<file path="config.mk">
export PLATFORM = asap7
export DESIGN_NAME = bcd_keypad_entry_flat
export DESIGN_NICKNAME = d
export VERILOG_FILES = /design/src/rtl/bcd_keypad_entry_if.sv /design/src/rtl/bcd_keypad_entry.sv /design/src/flat_wrapper.sv
export SDC_FILE = /design/constraint.sdc
export NUM_CORES = 1
export LEC_CHECK = 0
export BUFFER_PORTS_ARGS = -buffer_cell BUFx2_ASAP7_75t_R
export CAP_MARGIN = 15
export CELL_PAD_IN_SITES_DETAIL_PLACEMENT = 0
export CELL_PAD_IN_SITES_GLOBAL_PLACEMENT = 1
export CORE_AREA = 3 3 13.1 13.3
export CORNER = TC
export DETAILED_ROUTE_END_ITERATION = 10
export DIE_AREA = 0 0 16.1 16.3
export PLACE_DENSITY = 0.78
export SLEW_MARGIN = 15
export SYNTH_ARGS = -nofsm -noshare
export SYNTH_HDL_FRONTEND = slang
export SYNTH_SLANG_ARGS = --single-unit
</file>
<file path="constraint.sdc">
# times in ps, capacitances in fF
create_clock -name clk -period 340 [get_ports clk]
set_input_delay 68 -clock clk [delete_from_list [all_inputs] [get_ports clk]]
set_output_delay 68 -clock clk [all_outputs]
set_load 2 [all_outputs]
</file>
<file path="src/rtl/bcd_keypad_entry_if.sv">
// Result handshake between bcd_keypad_entry (master) and the datapath (slave).
interface bcd_keypad_entry_if;
  logic [7:0] value;
  logic       out_valid;
  logic       overflow;
  logic       out_ready;

  modport master (output value, output out_valid, output overflow, input out_ready);
  modport slave  (input value, input out_valid, input overflow, output out_ready);
endinterface

</file>
<file path="src/rtl/bcd_keypad_entry.sv">
// Signed 3-digit BCD keypad entry with sequential reverse double-dabble
// conversion to 8-bit two's complement and a valid/ready result handshake.
// Optional macro BCD_ENTRY_SAT_EN: saturate the value on overflow instead of
// returning 8'h00.
module bcd_keypad_entry (
  input  logic                       clk,
  input  logic                       reset,
  input  logic                       digit_valid,
  input  logic [3:0]                 digit,
  input  logic                       sign_toggle,
  input  logic                       clear,
  input  logic                       enter,
  bcd_keypad_entry_if.master         res_if,
  output logic                       busy,
  output logic [3:0]                 disp_hun,
  output logic [3:0]                 disp_tens,
  output logic [3:0]                 disp_ones,
  output logic                       disp_neg
);

  localparam int unsigned DIG_W   = 4;
  localparam int unsigned BCD_W   = 3 * DIG_W;
  localparam int unsigned BIN_W   = 10;
  localparam int unsigned OUT_W   = 8;
  localparam int unsigned SH_W    = BCD_W + BIN_W;
  localparam int unsigned ITER_W  = 4;
  localparam int unsigned ITERS   = 10;
  localparam int unsigned CNT_W   = 2;

  typedef enum logic [1:0] {ST_ENTRY, ST_CONVERT, ST_CHECK, ST_DONE} state_e;

  state_e              state_q, state_d;
  logic [DIG_W-1:0]    hun_q, hun_d, tens_q, tens_d, ones_q, ones_d;
  logic [CNT_W-1:0]    cnt_q, cnt_d;
  logic                neg_q, neg_d;
  logic [BCD_W-1:0]    bcd_q, bcd_d;
  logic [BIN_W-1:0]    bin_q, bin_d;
  logic [ITER_W-1:0]   iter_q, iter_d;
  logic [OUT_W-1:0]    value_q, value_d;
  logic                ovf_q, ovf_d;
  logic                out_valid_q, out_valid_d;
  logic                busy_q, busy_d;

  logic [SH_W-1:0]     shift_v;
  logic [BCD_W-1:0]    bcd_adj;
  logic [OUT_W-1:0]    neg_mag;
  logic                ovf_v;
  logic [OUT_W-1:0]    val_v;

  // Reverse double-dabble correction for one BCD nibble.
  function automatic logic [DIG_W-1:0] adj3(input logic [DIG_W-1:0] n);
    return (n >= DIG_W'(8)) ? n - DIG_W'(3) : n;
  endfunction

  // State register.
  always_ff @(posedge clk) begin
    if (!reset) state_q <= ST_ENTRY;
    else        state_q <= state_d;
  end

  // Next-state logic.
  always_comb begin
    state_d = state_q;
    case (state_q)
      ST_ENTRY:   if (!clear && enter) state_d = ST_CONVERT;
      ST_CONVERT: if (iter_q == ITER_W'(ITERS - 1)) state_d = ST_CHECK;
      ST_CHECK:   state_d = ST_DONE;
      ST_DONE:    if (out_valid_q && res_if.out_ready) state_d = ST_ENTRY;
      default:    state_d = ST_ENTRY;
    endcase
  end

  // Datapath and output next values.
  always_comb begin
    hun_d       = hun_q;
    tens_d      = tens_q;
    ones_d      = ones_q;
    cnt_d       = cnt_q;
    neg_d       = neg_q;
    bcd_d       = bcd_q;
    bin_d       = bin_q;
    iter_d      = iter_q;
    value_d     = value_q;
    ovf_d       = ovf_q;
    out_valid_d = out_valid_q;
    busy_d      = (state_q != ST_ENTRY);

    shift_v = {bcd_q, bin_q} >> 1;
    bcd_adj = '0;
    for (int i = 0; i < 3; i++) begin
      bcd_adj[DIG_W*i +: DIG_W] = adj3(shift_v[BIN_W + DIG_W*i +: DIG_W]);
    end

    neg_mag = ~bin_q[OUT_W-1:0] + OUT_W'(1);
    ovf_v   = neg_q ? (bin_q > BIN_W'(128)) : (bin_q > BIN_W'(127));
`ifdef BCD_ENTRY_SAT_EN
    if (ovf_v)      val_v = neg_q ? OUT_W'(8'h80) : OUT_W'(8'h7F);
`else
    if (ovf_v)      val_v = '0;
`endif
    else if (neg_q) val_v = neg_mag;
    else            val_v = bin_q[OUT_W-1:0];

    case (state_q)
      ST_ENTRY: begin
        if (clear) begin
          hun_d  = '0;
          tens_d = '0;
          ones_d = '0;
          cnt_d  = '0;
          neg_d  = 1'b0;
        end else if (enter) begin
          bcd_d  = {hun_q, tens_q, ones_q};
          bin_d  = '0;
          iter_d = '0;
        end else if (sign_toggle) begin
          neg_d = ~neg_q;
        end else if (digit_valid && (cnt_q != CNT_W'(3)) && (digit <= DIG_W'(9))) begin
          hun_d  = tens_q;
          tens_d = ones_q;
          ones_d = digit;
          cnt_d  = cnt_q + CNT_W'(1);
        end
      end
      ST_CONVERT: begin
        bcd_d  = bcd_adj;
        bin_d  = shift_v[BIN_W-1:0];
        iter_d = (iter_q == ITER_W'(ITERS - 1)) ? '0 : iter_q + ITER_W'(1);
      end
      ST_CHECK: begin
        value_d = val_v;
        ovf_d   = ovf_v;
      end
      ST_DONE: begin
        if (!out_valid_q) begin
          out_valid_d = 1'b1;
        end else if (res_if.out_ready) begin
          out_valid_d = 1'b0;
          hun_d       = '0;
          tens_d      = '0;
          ones_d      = '0;
          cnt_d       = '0;
          neg_d       = 1'b0;
        end
      end
      default: ;
    endcase
  end

  // Datapath registers.
  always_ff @(posedge clk) begin
    if (!reset) begin
      hun_q       <= '0;
      tens_q      <= '0;
      ones_q      <= '0;
      cnt_q       <= '0;
      neg_q       <= 1'b0;
      bcd_q       <= '0;
      bin_q       <= '0;
      iter_q      <= '0;
      value_q     <= '0;
      ovf_q       <= 1'b0;
      out_valid_q <= 1'b0;
      busy_q      <= 1'b0;
    end else begin
      hun_q       <= hun_d;
      tens_q      <= tens_d;
      ones_q      <= ones_d;
      cnt_q       <= cnt_d;
      neg_q       <= neg_d;
      bcd_q       <= bcd_d;
      bin_q       <= bin_d;
      iter_q      <= iter_d;
      value_q     <= value_d;
      ovf_q       <= ovf_d;
      out_valid_q <= out_valid_d;
      busy_q      <= busy_d;
    end
  end

  // All BCD digits must have been shifted out once conversion completes.
  a_bcd_drained: assert property (@(posedge clk) disable iff (!reset)
                                  (state_q == ST_CHECK) |-> (bcd_q == '0));

  assign res_if.value     = value_q;
  assign res_if.out_valid = out_valid_q;
  assign res_if.overflow  = ovf_q;
  assign busy             = busy_q;
  assign disp_hun         = hun_q;
  assign disp_tens        = tens_q;
  assign disp_ones        = ones_q;
  assign disp_neg         = neg_q;

endmodule
</file>
<file path="src/flat_wrapper.sv">
// flat-port wrapper written by rule: the top's interface ports become plain ports
module bcd_keypad_entry_flat 
  (clk, reset, digit_valid, digit, sign_toggle, clear, enter, busy, disp_hun, disp_tens, disp_ones, disp_neg, res_if_value, res_if_out_valid, res_if_overflow, res_if_out_ready);
  bcd_keypad_entry_if res_if_i ();
  input  logic clk;
  input  logic reset;
  input  logic digit_valid;
  input  logic [3:0] digit;
  input  logic sign_toggle;
  input  logic clear;
  input  logic enter;
  output logic busy;
  output logic [3:0] disp_hun;
  output logic [3:0] disp_tens;
  output logic [3:0] disp_ones;
  output logic disp_neg;
  output wire logic [$bits(res_if_i.value)-1:0] res_if_value;
  output wire logic [$bits(res_if_i.out_valid)-1:0] res_if_out_valid;
  output wire logic [$bits(res_if_i.overflow)-1:0] res_if_overflow;
  input wire logic [$bits(res_if_i.out_ready)-1:0] res_if_out_ready;
  assign res_if_value = res_if_i.value;
  assign res_if_out_valid = res_if_i.out_valid;
  assign res_if_overflow = res_if_i.overflow;
  assign res_if_i.out_ready = res_if_out_ready;
  bcd_keypad_entry u_core (.clk(clk), .reset(reset), .digit_valid(digit_valid), .digit(digit), .sign_toggle(sign_toggle), .clear(clear), .enter(enter), .res_if(res_if_i), .busy(busy), .disp_hun(disp_hun), .disp_tens(disp_tens), .disp_ones(disp_ones), .disp_neg(disp_neg));
endmodule
</file>
* After elaboration in Yosys (flattened, before gate mapping) *
Index checks and enable logic that the tools add are counted.

word-level totals
  input bits = 11
  output and inout port bits = 24
  word-level logic and storage cells = 108
  bits in registers = 54

operators by class
  $lt $le $gt $ge = 6
  $add $sub $neg = 6
  reduce and logical (&&, ||, !) cells = 13
  eq/ne operators = 16
  mux-type cells = 52
  bitwise gates (word level) = 2

operator list
  kind                 number
  $mux 4               20
  $pmux 4 s2           4
  $mux 12              2
  $pmux 12 s2          1
  $mux 10              2
  $pmux 10 s2          1
  $mux 2               9
  $mux 8               2
  $gt 10x7->1 const B  1
  $gt 10x8->1 const B  1
  $ne 3x3->1 const B   3
  $add 8x1->8 const B  1
  $ge 4x4->1 const B   2
  $mux 1               8
  $ne 2x1->1 const B   4
  $ne 2x2->1 const B   4
  $not 8->8            1
  $pmux 2 s4           1
  $sub 4x2->4 const B  2
  $reduce_and 3->1     2
  $reduce_and 6->1     1
  $reduce_bool 2->1    3
  $reduce_and 5->1     1
  $add 4x1->4 const B  1
  14 further kinds     18

* Depth between registers and ports, before layout *
Gate-level depths: netlist of run 1.

  depth in word-level cells = 8
  mapped depth = 7
  depth with buffers taken out = 5

* Worst setup path before layout of run 1 *
Ideal clock, no wire load.

  path type = input -> register
  start point = input port clear
  end point = register u_core.iter_q[3]
  data required time = 319.4 ps
  setup slack = 79.3 ps
  stages = 5
  buffers on the path = 1
  library setup time = 20.6 ps
  data arrival time = 240.1 ps
  cells stage by stage = BUFx2 > OA21x2 > OR5x1 > XOR2x2 > AND4x1

between the ends
  longest elaborated chain between the ends = 2

RTL lines
  what                        RTL line                 RTL
  start, declared             flat_wrapper.sv:10       input logic clear;
  $ne 2x2->1 (no line)        n/a
  $reduce_and 3->1 (no line)  n/a
  end signal, assigned        bcd_keypad_entry.sv:173  iter_q <= iter_d;
  end, declared               bcd_keypad_entry.sv:38   logic [ITER_W-1:0] iter_q, iter_d;

No other way between the ends.
A chain may end at the register's enable or synchronous reset.

* Final worst setup path of run 1 *
  start point = register u_core.state_q[1]
  end point = register u_core.bcd_q[0]

between the ends
  longest elaborated chain between the ends = 3
  elaborated cells on any way between the ends = 7
  classes of those cells = eq/ne (3); mux (1); reduce/logical (3)

RTL lines
  what                                                              RTL line                 RTL
  start, declared                                                   bcd_keypad_entry.sv:32   state_e state_q, state_d;
  start signal, assigned                                            bcd_keypad_entry.sv:58   else state_q <= state_d;
  $eq 2x1->1 / $logic_not 2->1 (equally long branches)              bcd_keypad_entry.sv:104  case (state_q)
  $reduce_bool 2->1 (no line) / $ne 2x2->1 (equally long branches)  n/a
  $reduce_and 3->1 (no line)                                        n/a
  end signal, assigned                                              bcd_keypad_entry.sv:158  bcd_q <= '0;
  end signal, assigned                                              bcd_keypad_entry.sv:171  bcd_q <= bcd_d;
  end, declared                                                     bcd_keypad_entry.sv:36   logic [BCD_W-1:0] bcd_q, bcd_d;

Parallel ways exist; a longest one is shown, timed or not.

==> run_results.csv, run 1 <==
group,metric,value,unit
run_status,outcome,"finished clean",
timing,setup_slack,47.6,ps
clock_tree,post-cts-setup-buffers,0,
synthesis,synth.area.top_cells,"DFFHQNx1 (40%), OR3x1 (5.4%), INVx1 (4.2%)",
power,p_seq_share,58.8,%
place,placed_area,42.9,sq um
grt,grt_pass1_vias,2406,
place,dp_slack,54.6,ps
worst_setup_path,crit_chain,"INVx1 -> NOR2x1 -> BUFx3 -> OR2x2 -> AOI21x1",
power,p_per_area,7850,mW/mm^2
floorplanning,rows,37,
floorplanning,start_util,39.1,%
worst_setup_path,critPathKind,"reg2reg",
cells_and_area,fin_cells,397,
power,pwr-share-clk,27.0,%
worst_setup_path,end_kind,"flip-flop",
run,maxCapViolations,0,
clock_tree,clock_latency,63,ps
timing,timing_hold_violations_final,0,
place,dpl.hpwl,574,microns
detailed_routing,vias_per_cell,6.54,
detailed_routing,dr.pass1.iters,2,
synthesis,synth_most_common_cell,"DFFHQNx1",
synthesis,synth_top_area_cell,"DFFHQNx1",
timing,setup_viol,0,
worst_hold_path,hold_path_class,"in2reg",
detailed_routing,drc,0,
grt,grt_first_pass_wirelength,1210,microns
cells_and_area,area_delta_synth_final,11.2,%
clock_tree,post_cts_resized,0,
detailed_routing,m3_length,370,microns
floorplanning,fp.coreArea,100,sq um
grt,grt.total_usage,3.49,%
worst_setup_path,critical-path-max-stage-delay,94,ps
power,p_sw_share,30.5,%
timing,finalMaxSlewViolations,0,
cells_and_area,diodes,0,
power,ir_worst_vdd,2.26,mV
floorplanning,die_w,16.1,microns
synthesis,synth_common_cells,"DFFHQNx1 (54), INVx1 (38), OR3x1 (24)",
clock_tree,ctsHoldBuffers,0,
timing,worst_clock_skew,8.02,ps
timing,fmax,3420,MHz
detailed_routing,routed_wl,753,microns
synthesis,synth_seq_area_share,40.2,%
clock_tree,clkTransAtPathRegs,55,ps
floorplanning,num_io_pins,35,
synthesis,async_flop_share,0,%
worst_setup_path,path_buf_inv,2,
timing,setup_tns,0,ps
floorplanning,fp.dieH,16.3,microns
worst_setup_path,crit_required,389,ps
detailed_routing,wl_m4,77,microns
synthesis,syn_inst,292,
place,port_buffers,34,
power,p_sw,0.104,mW
power,p_leak,39.3,nW
cells_and_area,nFillCells,506,
synthesis,synthFlopType,"DFFHQNx1",
grt,overflow,0,
synthesis,syn_area,39.2,sq um
worst_setup_path,critical-path-slowest-cell,"DFFHQNx1",
synthesis,synth_top_area_share,40.2,%
timing,finalCriticalPeriod,292,ps
timing,worst_pin_slew,95.5,ps
timing,rsz0062_at_grt,"false",
cells_and_area,drive_gt1_share,36.8,%
worst_setup_path,cp_max_fo,11,
detailed_routing,postRouteAntennaNets,0,
detailed_routing,m2_length,287,microns
floorplanning,die-area,262,sq um
place,gp_congestion,0.517,
clock_tree,clkSinkCount,54,
worst_setup_path,critPathLaunchType,"flip-flop",
clock_tree,cts_buffer_depth,2,
cells_and_area,design_area,43.6,sq um
clock_tree,ctsHtreeMaxLevel,2,
timing,fin_crit_sh,86.0,%
synthesis,syn_area_per_cell,0.134,sq um
synthesis,netlist-cell-type-count,31,
power,p_total,0.342,mW
timing,slew_headroom,70.2,%
synthesis,synth_fp_nets,303,
clock_tree,cts_buffers,5,
power,power_frac_comb,14.2,%
synthesis,yosys_warnings,1,
power,p_int,0.238,mW
synthesis,ys_ff_latch,54,
detailed_routing,wl_per_cell,1.90,microns
place,dp.cells,389,
clock_tree,cts_root_buffer,"BUFx2",
grt,grt_max_degree,25,
detailed_routing,drt_iter0_drc,49,
detailed_routing,via_count,2597,
worst_setup_path,cpLargestDelayFamily,"buffers and inverters",
cells_and_area,fin_nets,333,
clock_tree,cts_tree,"done",
worst_setup_path,critPathArrivalTime,341,ps
==> worst register-to-register path: cells and delay by family (launching register included) <==
family	cells	stage delay, ps
flip-flops	1	94
AO/OA/AOI/OAI	1	11
buffers and inverters	2	96
AND/OR/NAND/NOR	2	78
==> per-stage QoR <==
stage / utilization (%) / hold slack [ps]
after detailed placement: 42.7 / 58.0
after global placement: 42.7 / 57.2
after CTS: 43.4 / 30.2
final: 43.4 / 32.5
after global routing: 43.4 / 27.7
after floorplan: - / 55.4
==> per-layer routing <==
metal	track usage (%)	up-vias	part of all wire, %
M3	6.98	96	49
M4	2.15	24	10
M6	0	0	0
M5	0.729	0	2.3
M2	7.09	1408	38
M7	0	-	0
M1	-	1069	-
==> flip-flops by register name (all words and copies together) (netlist names) <==
name,flops
u_core.res_if.out_valid,1
u_core.disp_neg,1
u_core.iter_q,4
u_core.state_q,2
u_core.res_if.value,8
u_core.disp_ones,4
u_core.busy,1
u_core.bin_q,10
u_core.bcd_q,12
u_core.disp_tens,4
u_core.res_if.overflow,1
u_core.disp_hun,4
u_core.cnt_q,2
==> power by group through the flow <==
stage	Combinational [mW]	Clock, mW	Sequential, mW
3_3_place_gp	0.0485	0	0.210
2_1_floorplan	0.0443	0	0.207
5_1_grt	0.0512	0.0992	0.202
3_5_place_dp	0.0486	0	0.210
4_1_cts	0.0487	0.0935	0.201
6_report	0.0485	0.0924	0.201
==> placed cells by master (no fill, tap or decap), types with 7 or more instances in the layout <==
cell type | Yosys | final
DFFHQNx1 | 54 | 54
BUFx2 | 12 | 39
INVx1 | 38 | 38
OR3x1 | 24 | 24
AND2x2 | 16 | 16
OA211x2 | 14 | 14
AND3x1 | 12 | 12
NAND2x1 | 11 | 11
OAI22x1 | 11 | 11
NAND2x2 | 10 | 10
AO32x1 | 10 | 10
XNOR2x2 | 9 | 9
NOR2x1 | 9 | 9
OR2x2 | 8 | 8
AND4x1 | 8 | 8
OA21x2 | 7 | 7
==> layout make-up <==
cell class,count,area [sq um],share of cell area (%)
tap,74,2.16,4.95
inverter,38,1.66,3.81
clock buffer,5,0.365,0.836
clock inverter,3,0.350,0.803
timing repair buffer,39,2.92,6.69
sequential,54,15.7,36.1
multi-input combinational,184,20.4,46.8
==> kinds of logic (layout without fill, tap and decap cells) <==
group           after synthesis  count (layout)  synth area share [%]
buf+inv                      54              85                  7.81
simple gates                103             103                  25.0
compound gates               66              66                  20.9
xor+xnor                     15              15                  6.14
flops                        54              54                  40.2
==> path summary, 6_finish.rpt <==
path | startpoint | to | slack (ps) | depth (start not counted)
max | u_core.state_q[1]$_SDFFE_PN0P_ | u_core.bcd_q[0]$_SDFFE_PN0P_ | 48 | 5
min | digit[0] | u_core.disp_ones[0]$_SDFFE_PN0P_ | 33 | 3
max reg2reg | u_core.state_q[1]$_SDFFE_PN0P_ | u_core.bcd_q[0]$_SDFFE_PN0P_ | 48 | 5
min reg2reg | u_core.res_if.overflow$_SDFFE_PN0P_ | u_core.res_if.overflow$_SDFFE_PN0P_ | 57 | 1
Note: power is estimated with default switching activity, not from simulation.
==> run 2: changes to the inputs <==
--- a/config.mk
+++ b/config.mk
@@ -13,6 +13,7 @@
 export CORNER = TC
 export DETAILED_ROUTE_END_ITERATION = 10
 export DIE_AREA = 0 0 16.1 16.3
+export GPL_ROUTABILITY_DRIVEN = 0
 export PLACE_DENSITY = 0.78
 export SLEW_MARGIN = 15
 export SYNTH_ARGS = -nofsm -noshare
==> constraint.sdc (replaced) <==
# times in ps, capacitances in fF
create_clock -name clk -period 340 [get_ports clk]
set_input_delay 17 -clock clk [delete_from_list [all_inputs] [get_ports clk]]
set_output_delay 17 -clock clk [all_outputs]
set_load 2 [all_outputs]
==> run_results.csv, run 2 (synthesis results as in run 1) <==
group,metric,value,unit
grt,grt.total_usage,3.53,%
clock_tree,ctsHoldBuffers,12,
cells_and_area,nFillCells,505,
run_status,outcome,"finished clean",
timing,fmax,3380,MHz
detailed_routing,drt_iter0_drc,122,
clock_tree,post_cts_resized,0,
timing,slew_headroom,68.8,%
timing,rsz0062_at_grt,"false",
timing,setup_tns,0,ps
cells_and_area,largest_register_ffs,12,
worst_hold_path,hold_path_class,"in2reg",
cells_and_area,most-common-layout-cells,"DFFHQNx1 (54), BUFx2 (51), INVx1 (38)",
run,maxCapViolations,0,
place,dp_slack,53.7,ps
grt,overflow,0,
detailed_routing,m2_length,301,microns
cells_and_area,final_common_cell,"DFFHQNx1",
cells_and_area,diodes,0,
clock_tree,clock_latency,63,ps
floorplanning,die_w,16.1,microns
floorplanning,fp.dieH,16.3,microns
clock_tree,clkSinkCount,54,
grt,grt_pass1_vias,2489,
detailed_routing,routed_wl,767,microns
floorplanning,fp.coreArea,100,sq um
detailed_routing,wl_per_cell,1.88,microns
worst_setup_path,crit_chain,"INVx1 -> NOR2x1 -> BUFx3 -> OR2x2 -> AOI21x1",
timing,timing_hold_violations_final,0,
floorplanning,num_io_pins,35,
worst_setup_path,critical-path-max-stage-delay,94,ps
cells_and_area,drive_gt1_share,39.1,%
timing,setup_slack,44.1,ps
timing,finalMaxSlewViolations,0,
clock_tree,cts_buffers,5,
floorplanning,die-area,262,sq um
worst_setup_path,crit_required,387,ps
detailed_routing,drc,0,
timing,worst_clock_skew,7.21,ps
detailed_routing,postRouteAntennaNets,0,
clock_tree,clkTransAtPathRegs,53,ps
worst_setup_path,end_kind,"flip-flop",
timing,worst_pin_slew,99.8,ps
timing,setup_viol,0,
place,port_buffers,34,
place,dpl.hpwl,562,microns
detailed_routing,m3_length,372,microns
clock_tree,cts_buffer_depth,2,
worst_hold_path,holdPathStages,4,
floorplanning,rows,37,
detailed_routing,dr.pass1.iters,4,
timing,fin_crit_sh,87.0,%
cells_and_area,fin_nets,345,
floorplanning,start_util,39.1,%
detailed_routing,via_count,2641,
detailed_routing,wl_m4,74,microns
clock_tree,ctsHtreeMaxLevel,2,
timing,finalCriticalPeriod,296,ps
worst_setup_path,critical-path-slowest-cell,"DFFHQNx1",
power,p_leak,40.6,nW
worst_setup_path,cp_max_fo,11,
grt,grt_max_degree,44,
clock_tree,cts_tree,"done",
worst_setup_path,critPathLaunchType,"flip-flop",
worst_setup_path,worst-r2r-cell-count,5,
power,p_per_area,8170,mW/mm^2
cells_and_area,top_register,"u_core.bcd_q",
cells_and_area,area_delta_synth_final,14.7,%
clock_tree,cts_root_buffer,"BUFx2",
power,ir_worst_vdd,2.53,mV
worst_setup_path,critPathKind,"reg2reg",
grt,grt_first_pass_wirelength,1210,microns
detailed_routing,vias_per_cell,6.46,
worst_setup_path,critPathArrivalTime,343,ps
clock_tree,post-cts-setup-buffers,0,
==> run 2: worst max-delay path, delay by kind of cell (launching register included) <==
family	cells	cell delay, ps
flops	1	94
buf+inv	2	96
simple gates	2	77
compound gates	1	12
==> run 2: per-stage QoR <==
step | cells | hold slack [ps] | instance area [sq um] | util (%) | power (mW)
global placement | 389 | 57.4 | 42.9 | 42.7 | 0.258
floorplan | 292 | 36.9 | 39.2 | - | 0.252
finish | 409 | 8.89 | 45.0 | 44.8 | 0.368
global route | 409 | 4.57 | 45.0 | 44.8 | 0.377
CTS | 409 | 4.45 | 45.0 | 44.8 | 0.369
detailed placement | 389 | 57.2 | 42.9 | 42.7 | 0.258
==> run 2: final timing paths <==
| check | start | to | slack, ps |
|---|---|---|---|
| setup reg to reg | u_core.state_q[1]$_SDFFE_PN0P_ | u_core.bcd_q[0]$_SDFFE_PN0P_ | 44 |
| hold / removal | clear | u_core.state_q[0]$_SDFFE_PN0P_ | 9 |
| hold reg to reg | u_core.bcd_q[9]$_SDFFE_PN0P_ | u_core.bcd_q[9]$_SDFFE_PN0P_ | 57 |
| setup / recovery | u_core.state_q[1]$_SDFFE_PN0P_ | u_core.bcd_q[0]$_SDFFE_PN0P_ | 44 |
==> run 2: cell type report <==
cell class                      instances  area [sq um]  share of cell area [%]
Timing Repair Buffer                   51          3.79                    8.43
Tap cell                               74          2.16                    4.80
Sequential cell                        54          15.7                    35.0
Clock buffer                            6         0.802                    1.78
Inverter                               38          1.66                    3.70
Multi-Input combinational cell        184          20.4                    45.3
Clock inverter                          2         0.423                   0.940
==> run 2: power by group <==
part           internal, mW  switching, mW  total, mW
Combinational        0.0232         0.0278     0.0510
Clock                0.0485         0.0671      0.116
Sequential            0.194        0.00720      0.201
==> run 2: per-layer routing <==
| layer | share of wire, % | GRT usage, % |
|---|---|---|
| M2 | 39 | 7.03 |
| M3 | 49 | 7.11 |
| M4 | 9.6 | 2.12 |
| M5 | 2.3 | 0.881 |
| M6 | 0 | 0 |
| M7 | 0 | 0 |
==> run 3: changes to the inputs <==
--- a/config.mk
+++ b/config.mk
@@ -5,14 +5,15 @@
 export SDC_FILE = /design/constraint.sdc
 export NUM_CORES = 1
 export LEC_CHECK = 0
+export ABC_AREA = 1
 export BUFFER_PORTS_ARGS = -buffer_cell BUFx2_ASAP7_75t_R
 export CAP_MARGIN = 15
 export CELL_PAD_IN_SITES_DETAIL_PLACEMENT = 0
 export CELL_PAD_IN_SITES_GLOBAL_PLACEMENT = 1
-export CORE_AREA = 3 3 13.1 13.3
+export CORE_AREA = 3 3 13.8 14
 export CORNER = TC
 export DETAILED_ROUTE_END_ITERATION = 10
-export DIE_AREA = 0 0 16.1 16.3
+export DIE_AREA = 0 0 16.8 17
 export GPL_ROUTABILITY_DRIVEN = 0
 export PLACE_DENSITY = 0.78
 export SLEW_MARGIN = 15
==> run_results.csv, run 3 <==
group,metric,value,unit
cells_and_area,final_common_cell,"DFFHQNx1",
cells_and_area,fin_nets,402,
synthesis,ys_ff_latch,54,
detailed_routing,dr.pass1.iters,2,
synthesis,netlist-cell-type-count,29,
timing,timing_hold_violations_final,0,
timing,fin_hold_ws,5.41,ps
timing,rsz0062_at_grt,"false",
worst_setup_path,cp_max_fo,10,
timing,finalCriticalPeriod,289,ps
clock_tree,post-cts-setup-buffers,0,
power,p_leak,45.0,nW
synthesis,synth_top_area_cell,"DFFHQNx1",
detailed_routing,via_count,2861,
timing,setup_tns,0,ps
synthesis,synth_top_area_share,34.8,%
detailed_routing,vias_per_cell,6.09,
worst_setup_path,critPathLaunchType,"flip-flop",
grt,top_usage_layer,"M2",
synthesis,synth_most_common_cell,"DFFHQNx1",
detailed_routing,routed_wl,827,microns
floorplanning,start_util,39.9,%
timing,setup_viol,0,
power,p_per_area,7920,mW/mm^2
detailed_routing,drt_iter0_drc,49,
synthesis,syn_area,45.2,sq um
run_status,outcome,"finished clean",
clock_tree,cts_buffers,5,
worst_hold_path,hold_path_class,"in2reg",
timing,worst_clock_skew,4.81,ps
synthesis,yosys_warnings,1,
floorplanning,fp.dieH,17,microns
grt,grtUsagem3,7.05,%
floorplanning,die_w,16.8,microns
detailed_routing,postRouteAntennaNets,0,
clock_tree,cts_root_buffer,"BUFx4",
grt,grt_pass1_vias,2775,
worst_setup_path,end_kind,"flip-flop",
cells_and_area,largest_register_ffs,12,
place,port_buffers,34,
clock_tree,clkSinkCount,54,
cells_and_area,diodes,0,
grt,m2_usage,7.86,%
run,maxCapViolations,0,
grt,grt_max_degree,30,
synthesis,synthFlopType,"DFFHQNx1",
floorplanning,rows,39,
clock_tree,cts_tree,"done",
power,p_total,0.401,mW
timing,fin_crit_sh,84.9,%
timing,worst_pin_slew,166,ps
cells_and_area,area_delta_synth_final,12.0,%
synthesis,syn_inst,352,
clock_tree,cts_buffer_depth,2,
synthesis,async_flop_share,0,%
clock_tree,clkTransAtPathRegs,31,ps
timing,fmax,3460,MHz
floorplanning,die-area,286,sq um
synthesis,synth.area.top_cells,"DFFHQNx1 (35%), AOI21x1 (10%), NOR2x1 (6.8%)",
floorplanning,fp.coreArea,113,sq um
cells_and_area,multi_input_area,24.8,sq um
grt,overflow,0,
synthesis,synth_seq_area_share,34.8,%
grt,use_m4,1.80,%
clock_tree,clock_latency,60,ps
grt,grt_first_pass_wirelength,1360,microns
worst_setup_path,cp-startpoint,"u_core.state_q[0]$_SDFFE_PN0P_",
place,dpl.hpwl,642,microns
worst_setup_path,critPathArrivalTime,341,ps
worst_setup_path,critPathKind,"reg2reg",
clock_tree,ctsHtreeMaxLevel,2,
detailed_routing,drc,0,
cells_and_area,ff_latch_area,15.7,sq um
timing,finalMaxSlewViolations,0,
cells_and_area,drive_gt1_share,26.8,%
timing,slew_headroom,48.3,%
cells_and_area,top_register,"u_core.bcd_q",
grt,grt.total_usage,3.62,%
synthesis,synth_fp_nets,363,
cells_and_area,fin_util,44.7,%
worst_hold_path,min_from,"sign_toggle",
power,ir_worst_vdd,3.98,mV
detailed_routing,wl_per_cell,1.76,microns
cells_and_area,most-common-layout-cells,"DFFHQNx1 (54), INVx1 (48), AOI21x1 (40)",
worst_setup_path,crit_required,392,ps
synthesis,synth_common_cells,"DFFHQNx1 (54), INVx1 (49), AOI21x1 (40)",
worst_setup_path,crit-reg2reg-launch,"u_core.state_q[0]$_SDFFE_PN0P_",
synthesis,syn_area_per_cell,0.128,sq um
floorplanning,num_io_pins,35,
cells_and_area,nFillCells,585,
## run 3: changes by cell type in the layout (fill, tap and decap cells not counted), moves of 18 or more
cell	previous run	this run
NAND3x1	0	18
OR3x1	24	4
NOR2x1	9	35
AO21x1	6	30
AOI21x1	3	40
NAND2x1	11	31
## run 3: kinds of logic after synthesis
logic type                synth area share (%)
and+or+nand+nor                           23.0
DFF                                       34.8
xor gates and xnor gates                  4.26
AOI/OAI and AO/OA                         27.5
buffers and inverters                     10.4
## run 3: layout make-up
cell class / count / area share, %
flip-flops and latches: 54 / 31.1
repair buffers: 52 / 8.09
multi-input cells: 225 / 48.9
inverters: 53 / 4.92
clock buffers: 8 / 2.51
well taps: 78 / 4.49
## run 3: path summary, 6_finish.rpt
path | endpoint | slack [ps] | cells after the start
setup / recovery | u_core.bcd_q[11]$_SDFFE_PN0P_ | 51 | 9
hold / removal | u_core.disp_neg$_SDFFE_PN0P_ | 5 | 5
setup reg to reg | u_core.bcd_q[11]$_SDFFE_PN0P_ | 51 | 9
hold reg to reg | u_core.res_if.overflow$_SDFFE_PN0P_ | 59 | 1
## run 3: power breakdown
part | switching [mW] | internal [mW] | total, mW
Sequential | 0.00710 | 0.195 | 0.202
Clock | 0.0620 | 0.0737 | 0.136
Combinational | 0.0388 | 0.0248 | 0.0636
Total | 0.108 | 0.293 | 0.401
## run 3: timing repair
item / in CTS / in global routing
gates resized for setup: 0 / 0
endpoints found under the hold margin: 5 / 0
hold buffers: 5 / 0
## run 3: per-layer routing
metal,routed length [microns],part of all wire [%]
M7,0,0
M6,0,0
M5,21,2.5
M4,67,8.1
M3,392,47
M2,346,42
## run 3: critical path, cell delays in order (launching register included)
cell and delay [ps]:
DFFHQNx1 82, NAND2x2 20, AOI21x1 27, INVx2 16, NAND2x1 21, BUFx3 37
INVx3 23, NOR2x1 13, OA21x2 22, BUFx2 17
## run 3: stage by stage
stage	cell area [sq um]	setup WS (ps)	std cells
floorplan	45.2	94.8	352
global placement	49.0	64.0	457
detailed placement	49.0	60.8	457
CTS	50.6	52.2	470
global route	50.6	38.6	470
finish	50.6	51.3	470
